<file path="src/rtl/geofence_driver_if.sv">
// rtl/geofence_driver_if.sv - X/Y stream and verdict link between geofence_driver and the engine
interface geofence_driver_if;
    logic       gf_reset;
    logic [9:0] X;
    logic [9:0] Y;
    logic       valid;
    logic       is_inside;

    // Driver side: owns the engine reset and the coordinate stream.
    modport master (
        output gf_reset,
        output X,
        output Y,
        input  valid,
        input  is_inside
    );

    // Engine side: consumes the stream and returns the verdict.
    modport slave (
        input  gf_reset,
        input  X,
        input  Y,
        output valid,
        output is_inside
    );
endinterface

</file>
<file path="src/rtl/geofence_driver.sv">
// rtl/geofence_driver.sv - frame sequencer for the geofence engine; GEOFENCE_DRIVER_SCORE_EN adds frame_cnt/inside_cnt
module geofence_driver #(
    parameter int FENCE_PTS   = 6,
    parameter int TIMEOUT_CYC = 64
) (
    input  logic        clk,
    input  logic        reset_n,
    input  logic        wr_en,
    input  logic [2:0]  wr_addr,
    input  logic [9:0]  wr_x,
    input  logic [9:0]  wr_y,
    input  logic        start,
    output logic        busy,
    output logic        result_valid,
    output logic        result_inside,
    output logic        timeout,
    geofence_driver_if.master eng
`ifdef GEOFENCE_DRIVER_SCORE_EN
    ,
    output logic [15:0] frame_cnt,
    output logic [15:0] inside_cnt
`endif
);

    localparam int IDX_W = $clog2(FENCE_PTS + 1);
    localparam int CNT_W = $clog2(TIMEOUT_CYC + 1);
    localparam logic [IDX_W-1:0] LAST_IDX = IDX_W'(FENCE_PTS);
    localparam logic [CNT_W-1:0] CNT_MAX  = {CNT_W{1'b1}};
    localparam logic [CNT_W-1:0] TO_LAST  = CNT_W'(TIMEOUT_CYC - 1);

    typedef enum logic [2:0] {
        IDLE,
        SEND_OBJ,
        SEND_PTS,
        WAIT,
        DONE
    } state_t;

    state_t           state;
    logic [IDX_W-1:0] idx;
    logic [IDX_W-1:0] nxt_idx;
    logic [CNT_W-1:0] wait_cnt;

    // Entry 0 is the object point, entries 1..FENCE_PTS are the fence vertices.
    logic [9:0] buf_x [0:FENCE_PTS];
    logic [9:0] buf_y [0:FENCE_PTS];

    assign nxt_idx = idx + 1'b1;

    // Frame buffer: host writes land in any state; out-of-range entries are dropped.
    always_ff @(posedge clk) begin
        if (wr_en && (int'(wr_addr) <= FENCE_PTS)) begin
            buf_x[wr_addr] <= wr_x;
            buf_y[wr_addr] <= wr_y;
        end
    end

    // Sequencer: release engine, stream object then vertices, wait for verdict or timeout.
    always_ff @(posedge clk or negedge reset_n) begin
        if (!reset_n) begin
            state         <= IDLE;
            eng.gf_reset  <= 1'b1;
            eng.X         <= '0;
            eng.Y         <= '0;
            busy          <= 1'b0;
            result_valid  <= 1'b0;
            result_inside <= 1'b0;
            timeout       <= 1'b0;
            idx           <= '0;
            wait_cnt      <= '0;
        end else begin
            case (state)
                IDLE: begin
                    if (start) begin
                        state        <= SEND_OBJ;
                        busy         <= 1'b1;
                        eng.gf_reset <= 1'b0;
                        eng.X        <= buf_x[0];
                        eng.Y        <= buf_y[0];
                        idx          <= '0;
                        wait_cnt     <= '0;
                    end
                end
                SEND_OBJ: begin
                    eng.X <= buf_x[1];
                    eng.Y <= buf_y[1];
                    idx   <= IDX_W'(1);
                    state <= SEND_PTS;
                end
                SEND_PTS: begin
                    // The last vertex stays on X/Y for the whole wait.
                    if (idx == LAST_IDX) begin
                        state <= WAIT;
                    end else begin
                        idx   <= nxt_idx;
                        eng.X <= buf_x[nxt_idx];
                        eng.Y <= buf_y[nxt_idx];
                    end
                end
                WAIT: begin
                    if (wait_cnt != CNT_MAX) begin
                        wait_cnt <= wait_cnt + 1'b1;
                    end
                    // A verdict arriving on the expiry cycle still wins over the timeout.
                    if (eng.valid) begin
                        result_inside <= eng.is_inside;
                        timeout       <= 1'b0;
                        result_valid  <= 1'b1;
                        state         <= DONE;
                    end else if (wait_cnt == TO_LAST) begin
                        result_inside <= 1'b0;
                        timeout       <= 1'b1;
                        result_valid  <= 1'b1;
                        state         <= DONE;
                    end
                end
                DONE: begin
                    result_valid <= 1'b0;
                    timeout      <= 1'b0;
                    eng.gf_reset <= 1'b1;
                    eng.X        <= '0;
                    eng.Y        <= '0;
                    busy         <= 1'b0;
                    idx          <= '0;
                    wait_cnt     <= '0;
                    state        <= IDLE;
                end
                default: begin
                    state        <= IDLE;
                    eng.gf_reset <= 1'b1;
                    busy         <= 1'b0;
                end
            endcase
        end
    end

`ifdef GEOFENCE_DRIVER_SCORE_EN
    // Result tallies, counted on each result pulse and saturating at all-ones.
    always_ff @(posedge clk or negedge reset_n) begin
        if (!reset_n) begin
            frame_cnt  <= '0;
            inside_cnt <= '0;
        end else if (result_valid) begin
            if (frame_cnt != 16'hFFFF) begin
                frame_cnt <= frame_cnt + 16'd1;
            end
            if (result_inside && (inside_cnt != 16'hFFFF)) begin
                inside_cnt <= inside_cnt + 16'd1;
            end
        end
    end
`endif

endmodule

</file>
<file path="src/flat_wrapper.sv">
// flat-port wrapper written by rule: the top's interface ports become plain ports
module geofence_driver_flat 
#(
    parameter int FENCE_PTS   = 6,
    parameter int TIMEOUT_CYC = 64
)
  (clk, reset_n, wr_en, wr_addr, wr_x, wr_y, start, busy, result_valid, result_inside, timeout, eng_gf_reset, eng_X, eng_Y, eng_valid, eng_is_inside);
  geofence_driver_if eng_i ();
  input  logic clk;
  input  logic reset_n;
  input  logic wr_en;
  input  logic [2:0] wr_addr;
  input  logic [9:0] wr_x;
  input  logic [9:0] wr_y;
  input  logic start;
  output logic busy;
  output logic result_valid;
  output logic result_inside;
  output logic timeout;
  output wire logic [$bits(eng_i.gf_reset)-1:0] eng_gf_reset;
  output wire logic [$bits(eng_i.X)-1:0] eng_X;
  output wire logic [$bits(eng_i.Y)-1:0] eng_Y;
  input wire logic [$bits(eng_i.valid)-1:0] eng_valid;
  input wire logic [$bits(eng_i.is_inside)-1:0] eng_is_inside;
  assign eng_gf_reset = eng_i.gf_reset;
  assign eng_X = eng_i.X;
  assign eng_Y = eng_i.Y;
  assign eng_i.valid = eng_valid;
  assign eng_i.is_inside = eng_is_inside;
  geofence_driver #(.FENCE_PTS(FENCE_PTS), .TIMEOUT_CYC(TIMEOUT_CYC)) u_core (.clk(clk), .reset_n(reset_n), .wr_en(wr_en), .wr_addr(wr_addr), .wr_x(wr_x), .wr_y(wr_y), .start(start), .busy(busy), .result_valid(result_valid), .result_inside(result_inside), .timeout(timeout), .eng(eng_i));
endmodule
</file>
<file path="config.mk">
export PLATFORM = ihp-sg13g2
export DESIGN_NAME = geofence_driver_flat
export DESIGN_NICKNAME = d
export VERILOG_FILES = /design/src/rtl/geofence_driver_if.sv /design/src/rtl/geofence_driver.sv /design/src/flat_wrapper.sv
export SDC_FILE = /design/constraint.sdc
export NUM_CORES = 1
export LEC_CHECK = 0
export BUFFER_PORTS_ARGS = -buffer_cell sg13g2_buf_4
export CELL_PAD_IN_SITES_DETAIL_PLACEMENT = 0
export CELL_PAD_IN_SITES_GLOBAL_PLACEMENT = 2
export CORE_ASPECT_RATIO = 0.9
export CORE_MARGIN = 25
export CORE_UTILIZATION = 46
export DETAILED_ROUTE_END_ITERATION = 8
export GPL_TIMING_DRIVEN = 0
export PLACE_DENSITY_LB_ADDON = 0.1
export SLEW_MARGIN = 20
export SYNTH_ARGS = -nofsm -noshare
export SYNTH_HDL_FRONTEND = slang
export SYNTH_SLANG_ARGS = --single-unit
</file>
<file path="constraint.sdc">
create_clock -name clk -period 1.9 [get_ports clk]
set_input_delay 0.38 -clock clk [delete_from_list [all_inputs] [get_ports clk]]
set_output_delay 0.38 -clock clk [all_outputs]
set_load 0.01 [all_outputs]
</file>
<file path="ihp-sg13g2_excerpts/config.mk">
# Some lines of ihp-sg13g2/config.mk
# A value set with ?= is a default, which the design's own settings replace.
export DONT_USE_CELLS += \
sg13g2_lgcp_1 \
sg13g2_sighold \
sg13g2_slgcp_1 \
sg13g2_dfrbp_2
export MIN_ROUTING_LAYER    ?= Metal2
export MAX_ROUTING_LAYER    ?= Metal5
</file>
<file path="ihp-sg13g2_excerpts/tech.lef">
# Some lines of ihp-sg13g2/lef/sg13g2_tech.lef
LAYER Metal2
  TYPE ROUTING ;
  DIRECTION VERTICAL ;
  PITCH 0.48 ;
  WIDTH 0.20 ;
END Metal2
LAYER Metal3
  TYPE ROUTING ;
  DIRECTION HORIZONTAL ;
  PITCH 0.42 ;
  WIDTH 0.20 ;
END Metal3
LAYER Metal4
  TYPE ROUTING ;
  DIRECTION VERTICAL ;
  PITCH 0.48 ;
  WIDTH 0.20 ;
END Metal4
LAYER Metal5
  TYPE ROUTING ;
  DIRECTION HORIZONTAL ;
  PITCH 0.42 ;
  WIDTH 0.20 ;
END Metal5
# Some lines of ihp-sg13g2/lef/sg13g2_stdcell.lef
SITE CoreSite
  CLASS CORE ;
  SIZE 0.48 BY 3.78 ;
END CoreSite
</file>
<file path="ihp-sg13g2_excerpts/setRC.tcl">
# Some lines of ihp-sg13g2/setRC.tcl
# Resistance in kohm and capacitance in pF, per um of wire. Final timing uses extracted values instead.
set_layer_rc -layer Metal2 -resistance 2.53519E-03 -capacitance 1.69121E-04
set_layer_rc -layer Metal3 -resistance 1.54329E-03 -capacitance 1.82832E-04
set_layer_rc -layer Metal4 -resistance 6.31424E-04 -capacitance 1.66454E-04
set_layer_rc -layer Metal5 -resistance 6.84051E-04 -capacitance 8.57431E-05
set_wire_rc -signal -resistance 2.07259E-03 -capacitance 1.73072E-04
set_wire_rc -clock -resistance 2.48603E-03 -capacitance 1.44812E-04
</file>
<file path="ihp-sg13g2_excerpts/cells.lib">
/* Excerpt of the cell library that the flow read, with its values unchanged. Cells: for some kinds
   of gate, the type with the most total area after synthesis. Some cells of the worst setup path
   after layout are included. Delay tables are given for some arcs of that path. Further tables are
   examples, with their first few index points only. Everything else is left out. */
/* ihp-sg13g2/lib/sg13g2_stdcell_typ_1p20V_25C.lib */
library (sg13g2_stdcell_typ_1p20V_25C) {
  delay_model : table_lookup;
  capacitive_load_unit (1,pf);
  leakage_power_unit : "1pW";
  time_unit : "1ns";
  voltage_unit : "1V";
  input_threshold_pct_fall : 50;
  input_threshold_pct_rise : 50;
  nom_temperature : 25;
  nom_voltage : 1.2;
  output_threshold_pct_fall : 50;
  output_threshold_pct_rise : 50;
  slew_lower_threshold_pct_fall : 20;
  slew_lower_threshold_pct_rise : 20;
  slew_upper_threshold_pct_fall : 80;
  slew_upper_threshold_pct_rise : 80;
  operating_conditions (sg13g2_stdcell_typ_1p20V_25C) {
    process : 1;
    temperature : 25;
    voltage : 1.2;
  }
  lu_table_template (TIMING_DELAY_7x7ds1) {
    variable_1 : input_net_transition;
    variable_2 : total_output_net_capacitance;
  }
  power_lut_template (passive_POWER_7x1ds1) {
    variable_1 : input_transition_time;
  }
  cell (sg13g2_a22oi_1) {
    area : 10.8486;
    cell_leakage_power : 138.865;
    pin (Y) {
      direction : "output";
      function : "!((A1*A2)+(B1*B2))";
    }
    pin (A1) {
      direction : "input";
      capacitance : 0.00310361;
      rise_capacitance : 0.00308057;
      fall_capacitance : 0.00312665;
    }
    pin (A2) {
      direction : "input";
      capacitance : 0.00309569;
      rise_capacitance : 0.00314706;
      fall_capacitance : 0.00304433;
    }
    pin (B1) {
      direction : "input";
      capacitance : 0.00303787;
      rise_capacitance : 0.00317505;
      fall_capacitance : 0.0029007;
    }
    pin (B2) {
      direction : "input";
      capacitance : 0.00301539;
      rise_capacitance : 0.00307879;
      fall_capacitance : 0.002952;
    }
  }
  cell (sg13g2_dfrbpq_1) {
    area : 48.9888;
    cell_leakage_power : 510.516;
    pin (Q) {
      direction : "output";
      function : "IQ";
    }
    pin (CLK) {
      direction : "input";
      capacitance : 0.00276968;
      rise_capacitance : 0.00296935;
      fall_capacitance : 0.00253673;
      internal_power () {
        rise_power (passive_POWER_7x1ds1) {
          index_1 ("0.0186, 0.0966, 0.174");
          values ( \
            "0.0110468, 0.0106605, 0.0106869" \
          );
        }
      }
    }
    pin (D) {
      direction : "input";
      capacitance : 0.00141962;
      rise_capacitance : 0.00140953;
      fall_capacitance : 0.00142972;
    }
    pin (RESET_B) {
      direction : "input";
      capacitance : 0.00508666;
      rise_capacitance : 0.00509659;
      fall_capacitance : 0.00507838;
    }
    ff (IQ,IQN) {
      clear : "RESET_B'";
      clocked_on : "CLK";
      next_state : "D";
    }
  }
  cell (sg13g2_mux2_1) {
    area : 18.144;
    cell_leakage_power : 246.339;
    pin (X) {
      direction : "output";
      function : "(!S*A0)+(S*A1)";
    }
    pin (A0) {
      direction : "input";
      capacitance : 0.00278055;
      rise_capacitance : 0.00282301;
      fall_capacitance : 0.00273808;
    }
    pin (A1) {
      direction : "input";
      capacitance : 0.00288461;
      rise_capacitance : 0.0029269;
      fall_capacitance : 0.00284232;
    }
    pin (S) {
      direction : "input";
      capacitance : 0.00505031;
      rise_capacitance : 0.00509659;
      fall_capacitance : 0.00500403;
    }
  }
  cell (sg13g2_nand2b_2) {
    area : 14.5152;
    pin (Y) {
      direction : "output";
      function : "!(!A_N*B)";
      timing () {
        related_pin : "B";
        timing_sense : negative_unate;
        timing_type : combinational;
        cell_fall (TIMING_DELAY_7x7ds1) {
          index_1 ("0.0186, 0.0966, 0.174, 0.3294, 0.6408, 1.263, 2.5074");
          index_2 ("0.001, 0.0468, 0.078, 0.1296, 0.216, 0.36, 0.6");
          values ( \
            "0.0274965, 0.129096, 0.195818, 0.305778, 0.489816, 0.795967, 1.30659", \
            "0.0485484, 0.170376, 0.237851, 0.348011, 0.532262, 0.838785, 1.34963", \
            "0.0602434, 0.206255, 0.277839, 0.389677, 0.573805, 0.880281, 1.39175", \
            "0.0761152, 0.262702, 0.346226, 0.467526, 0.655995, 0.963397, 1.47363", \
            "0.099079, 0.347005, 0.453088, 0.598841, 0.810331, 1.13004, 1.64208", \
            "0.131598, 0.468002, 0.607383, 0.796731, 1.05601, 1.42521, 1.97253", \
            "0.178514, 0.631787, 0.824381, 1.07649, 1.41881, 1.88333, 2.53376" \
          );
        }
      }
    }
    pin (A_N) {
      direction : "input";
      capacitance : 0.00219968;
      rise_capacitance : 0.00223209;
      fall_capacitance : 0.00216728;
    }
    pin (B) {
      direction : "input";
      capacitance : 0.00561566;
      rise_capacitance : 0.00570838;
      fall_capacitance : 0.00552294;
    }
  }
  cell (sg13g2_nor3_1) {
    area : 9.072;
    pin (Y) {
      direction : "output";
      function : "!(A+B+C)";
      timing () {
        related_pin : "C";
        timing_sense : negative_unate;
        timing_type : combinational;
        cell_rise (TIMING_DELAY_7x7ds1) {
          index_1 ("0.0186, 0.0966, 0.174, 0.3294, 0.6408, 1.263, 2.5074");
          index_2 ("0.001, 0.0234, 0.039, 0.0648, 0.108, 0.18, 0.3");
          values ( \
            "0.05497, 0.255903, 0.392517, 0.618077, 0.995398, 1.62475, 2.67217", \
            "0.079928, 0.28532, 0.42247, 0.648649, 1.02742, 1.6559, 2.70405", \
            "0.0963977, 0.315647, 0.452484, 0.678887, 1.0568, 1.68655, 2.73439", \
            "0.11943, 0.375461, 0.516709, 0.74326, 1.12112, 1.75048, 2.79877", \
            "0.152682, 0.473243, 0.633798, 0.873176, 1.25466, 1.88333, 2.93113", \
            "0.200094, 0.611651, 0.809913, 1.09075, 1.50509, 2.14683, 3.19143", \
            "0.268871, 0.802406, 1.05985, 1.41127, 1.91209, 2.6306, 3.7215" \
          );
        }
      }
    }
    pin (A) {
      direction : "input";
      capacitance : 0.00301098;
      rise_capacitance : 0.00297013;
      fall_capacitance : 0.00305182;
    }
    pin (B) {
      direction : "input";
      capacitance : 0.00302226;
      rise_capacitance : 0.00301265;
      fall_capacitance : 0.00303188;
    }
    pin (C) {
      direction : "input";
      capacitance : 0.00289876;
      rise_capacitance : 0.00297618;
      fall_capacitance : 0.00282134;
    }
  }
  cell (sg13g2_or2_1) {
    area : 9.072;
    pin (X) {
      direction : "output";
      function : "(A+B)";
      timing () {
        related_pin : "B";
        timing_sense : positive_unate;
        timing_type : combinational;
        cell_fall (TIMING_DELAY_7x7ds1) {
          index_1 ("0.0186, 0.0966, 0.174, 0.3294, 0.6408, 1.263, 2.5074");
          index_2 ("0.001, 0.0234, 0.039, 0.0648, 0.108, 0.18, 0.3");
          values ( \
            "0.0860163, 0.150795, 0.186651, 0.244755, 0.340859, 0.500857, 0.767174", \
            "0.117977, 0.183621, 0.219802, 0.277703, 0.373874, 0.533891, 0.800031", \
            "0.140645, 0.207804, 0.244218, 0.302437, 0.398807, 0.558768, 0.825166", \
            "0.173712, 0.24389, 0.280525, 0.338969, 0.435678, 0.595908, 0.862273", \
            "0.219241, 0.296161, 0.333912, 0.39195, 0.488291, 0.648049, 0.914875", \
            "0.278542, 0.368128, 0.406942, 0.465618, 0.561354, 0.720658, 0.987016", \
            "0.355177, 0.464747, 0.507278, 0.568846, 0.667107, 0.827075, 1.09223" \
          );
        }
      }
    }
    pin (A) {
      direction : "input";
      capacitance : 0.00246875;
      rise_capacitance : 0.0024593;
      fall_capacitance : 0.00247819;
    }
    pin (B) {
      direction : "input";
      capacitance : 0.00229712;
      rise_capacitance : 0.00234896;
      fall_capacitance : 0.00224527;
    }
  }
}
</file>
Cells and area after synthesis, for the excerpt's cell types
- instances and area (cell type ; count ; total area (um^2)):
    dfrbpq_1 ; 178 ; 8720.0
    mux2_1 ; 167 ; 3030.0
    a22oi_1 ; 58 ; 629.2
    nor3_1 ; 39 ; 353.8
    or2_1 ; 4 ; 36.3
    nand2b_2 ; 1 ; 14.5
    types not in the excerpt (26) ; 249 ; 2237.2
    total ; 696 ; 15021.0

Cell delays on the worst setup path of the routed design
With extracted wires. A load is pins plus wire; the timer also models wire resistance, so a delay can differ from the table's value at that load.
- path type: register -> register
- launch clock arrival: 0.3765 ns
- arc by arc (cell type ; arc ; edge in and out ; wire delay to the input (ns) ; input transition (ns) ; fanout ; load (pF) ; cell delay (ns) ; arrival at the output (ns)):
    dfrbpq_1 ; CLK to Q ; rise to rise ; 0.0000 ; 0.0294 ; 1 ; 0.0092 ; 0.1853 ; 0.5618
    buf_8 ; A to X ; rise to rise ; 0.0000 ; 0.0469 ; 3 ; 0.0129 ; 0.0742 ; 0.6360
    buf_1 ; A to X ; rise to rise ; 0.0000 ; 0.0212 ; 8 ; 0.0376 ; 0.1559 ; 0.7919
    nand2b_2 ; B to Y ; rise to fall ; 0.0006 ; 0.1586 ; 3 ; 0.0126 ; 0.0935 ; 0.8860
    or2_1 ; B to X ; fall to fall ; 0.0001 ; 0.0696 ; 1 ; 0.0044 ; 0.1168 ; 1.0028
    buf_4 ; A to X ; fall to fall ; 0.0000 ; 0.0320 ; 2 ; 0.0117 ; 0.0763 ; 1.0792
    buf_1 ; A to X ; fall to fall ; 0.0002 ; 0.0242 ; 8 ; 0.0426 ; 0.1530 ; 1.2324
    buf_1 ; A to X ; fall to fall ; 0.0008 ; 0.1366 ; 3 ; 0.0411 ; 0.1919 ; 1.4251
    buf_1 ; A to X ; fall to fall ; 0.0008 ; 0.1330 ; 8 ; 0.0696 ; 0.2545 ; 1.6804
    nor3_1 ; C to Y ; fall to rise ; 0.0004 ; 0.2188 ; 1 ; 0.0076 ; 0.1704 ; 1.8512
    o21ai_1 ; A2 to Y ; rise to fall ; 0.0001 ; 0.1538 ; 1 ; 0.0056 ; 0.0959 ; 1.9472
    o21ai_1 ; B1 to Y ; fall to rise ; 0.0001 ; 0.0842 ; 1 ; 0.0030 ; 0.0548 ; 2.0020
- arrival: 2.0020 ns
- data required time: 2.1437 ns
- setup slack: 0.1416 ns

==> flow_metrics.tcl <==
set metrics [dict create \
    ant_nets 0 \
    regToRegStartpoint "u_core.state[1]" \
    relSlewSlack_pct 85.1 \
    cp_slowest_stage_delay_ns 0.25 \
    rsz0062_at_grt "no" \
    antenna-diode-count 0 \
    via_per_inst 6.16 \
    syn_area_sq_um 15000 \
    synth_top_area_cell "dfrbpq_1" \
    initial_core_util_pct 47.6 \
    violations "max-fanout violations" \
    rr_endpoint "u_core.idx[1]" \
    drv_fanout 1 \
    ys_warn_count 3 \
    drtPass1Iterations 5 \
    hold_class "input pin to flop" \
    grt_pass1_vias 6367 \
    ys_ff_latch 178 \
    num-fill-cells 1600 \
    yosys.cell_count.top_type "dfrbpq_1" \
    synth_top_cell_area_share_pct 58.1 \
    path_common_cell "buf_1" \
    finalSetupViolCount 0 \
    final-max-slew-violation-count 0 \
    tns_ns 0 \
    dieWidth_um 240 \
    place.gp.congestion 0.497 \
    cp-startpoint "u_core.state[1]" \
    ys_types 32 \
    drive_above_1_share_pct 11.7 \
    portBuffers 33 \
    drv_cap 0 \
    root_buffer "buf_8" \
    grt_pass1_wl_mm 51.1 \
    power_density_nw_per_um2 772 \
    holdPathStages 2 \
    reg2reg_depth 11 \
    cts_tree "done" \
    antenna_found_initial 0 \
    clockBufferDepth 3 \
    clkTransAtPathRegs_ns 0.03 \
    die-area_sq_um 53300 \
    synthTopCellsByCount "dfrbpq_1 (178), mux2_1 (167), a22oi_1 (58)" \
    path_class "flop to flop" \
    grt_start_max_net_pins 17 \
    dp_hpwl_mm 26.8 \
    drt-total-wl_mm 35.0 \
    fin_crit_sh_pct 92.5 \
    ir_worst_vdd_mv 6.32 \
    rows 44 \
    vias 6077 \
    clock_sinks 178 \
    track_usage_pct 8.78 \
    fp.dieH_um 221 \
    final_core_util_pct 58.7 \
    min_period_ns 1.76 \
    io_pins 54 \
    synth_area_per_cell_sq_um 21.6 \
    seq_area_sq_um 8720 \
    hp-start "eng_valid" \
    worstMarginPinSlew_ns 0.374 \
    path_buf_inv 6 \
    cp_top_family "buffers and inverters" \
    reg2reg_slack_ns 0.14 \
    ys_seq_area_share_pct 58.1 \
    syn_inst 696 \
    endpoint_kind "flop" \
    fin_worst_hold_slack_ns 0.173 \
    cp-start-kind "flop" \
    crit_chain "buf_8, buf_1, nand2b_2, or2_1, buf_4, buf_1, buf_1, buf_1, nor3_1, o21ai_1, o21ai_1" \
    crit_arrival_ns 2.00 \
    fin_nets 1004 \
    path_max_fanout 8 \
    overflow 0 \
    nWellTaps 0 \
    multi_input_area_sq_um 5560 \
    routedWlPerCell_um 35.5 \
    whs_endpoint "u_core.timeout" \
    fp.coreArea_sq_um 31500 \
    htreeDepth 5 \
    clk_latency_ns 0.38 \
    drt_iter0_markers 369 \
    finalHoldViolCount 0 \
    numCtsBuffers 49 \
    status "finished with violations" \
    yosys_most_used_dff "dfrbpq_1" \
    slowest_stage "buf_1" \
    power.leakage_uw 0.943 \
    ys_top_cells_by_area "dfrbpq_1 (58%), mux2_1 (20%), a22oi_1 (4.2%), buf_1 (2.4%), nor3_1 (2.4%)" \
    max_freq_ghz 0.569 \
    syn2layout_area_growth_pct 23.2 \
    cts_hold_buf 0 \
    finalClockSkew_ns 0.00584 \
    worstPathRequired_ns 2.14 \
    drc 0 \
]
[cell usage in the layout (no fill, tap or decap), types with 2 or more instances in the layout]
master,count
nand2b_1,8
buf_1,100
nor2b_1,11
and2_1,3
buf_8,36
tiehi,140
a221oi_1,18
a21oi_1,26
nor2_2,3
nor2b_2,2
buf_2,20
nand2_1,18
buf_4,36
nand3_1,5
xor2_1,2
o21ai_1,22
dfrbpq_1,178
inv_1,39
nor2_1,26
a21o_1,2
or2_1,4
buf_16,16
mux2_1,167
a22oi_1,58
nor3_1,39
[kinds of logic after synthesis]
group | after synthesis | synth area share [%]
AO/OA/AOI/OAI | 127 | 9.09
XOR/XNOR | 3 | 0.290
buffers and inverters | 95 | 4.93
flip-flops | 178 | 58.1
multiplexers | 168 | 20.4
other | 1 | 0.0483
AND/OR/NAND/NOR | 124 | 7.16
[cell type report]
| type | instances | area share [%] |
|---|---|---|
| clock buffer | 49 | 8.13 |
| timing repair buffer | 89 | 4.84 |
| multi-input combinational | 422 | 30.0 |
| inverter | 25 | 0.735 |
| tie | 140 | 5.49 |
| clock inverter | 14 | 0.412 |
| buffer | 70 | 3.26 |
| sequential | 178 | 47.1 |
[flip-flops by register name, indices dropped and copies added (netlist names)]
name                  count
u_core.eng.gf_reset       1
u_core.result_inside      1
u_core.eng.Y             10
u_core.buf_y             70
u_core.timeout            1
u_core.busy               1
u_core.buf_x             70
u_core.idx                3
u_core.eng.X             10
u_core.wait_cnt           7
u_core.result_valid       1
u_core.state              3
[repair_timing]
action                                  in CTS  in global routing
setup buffers                                3                  1
resized for setup                            1                  4
endpoints found under the setup margin      10                 14
pin swaps                                    1                  0
[worst register-to-register path: cells and delay by family, from the launching register on]
kind	cells	stage delay (ns)
buf+inv	6	0.91
simple gates	3	0.38
flops	1	0.19
compound gates	2	0.15
[power by group]
| part | switching [uW] | internal [uW] |
|---|---|---|
| Sequential | 377 | 6380 |
| Clock | 1230 | 2520 |
| Combinational | 2160 | 1620 |
[layer usage]
metal   vias to the layer above  routed length [um]  GRT usage (%)
Metal1                     3072                   -              -
Metal2                     2860               17600           20.6
Metal3                      145               16400           14.9
Metal4                        0                1070          0.182
Metal5                        -                   0              0
[worst max path at each step]
stage          slack (ns)                 end  cells after the start
3_5_place_dp        -0.17     u_core.eng.X[8]                     11
4_1_cts              0.04     u_core.eng.Y[6]                     12
5_1_grt              0.03     u_core.eng.X[8]                      9
6_report             0.14       u_core.idx[1]                     11
3_3_place_gp         0.45  u_core.buf_y[6][4]                      5
2_1_floorplan        0.77  u_core.buf_x[6][0]                      4
[per-stage QoR]
stage	setup WS, ns	cell area [sq um]	cells	total power [uW]
3_5_place_dp	-0.169	16900	920	10500
2_1_floorplan	0.772	16000	835	8850
4_1_cts	0.0442	18500	986	14300
5_1_grt	0.0252	18500	987	14800
3_3_place_gp	0.454	16500	868	10100
6_report	0.142	18500	987	14300
(Power assumes the default switching activity.)
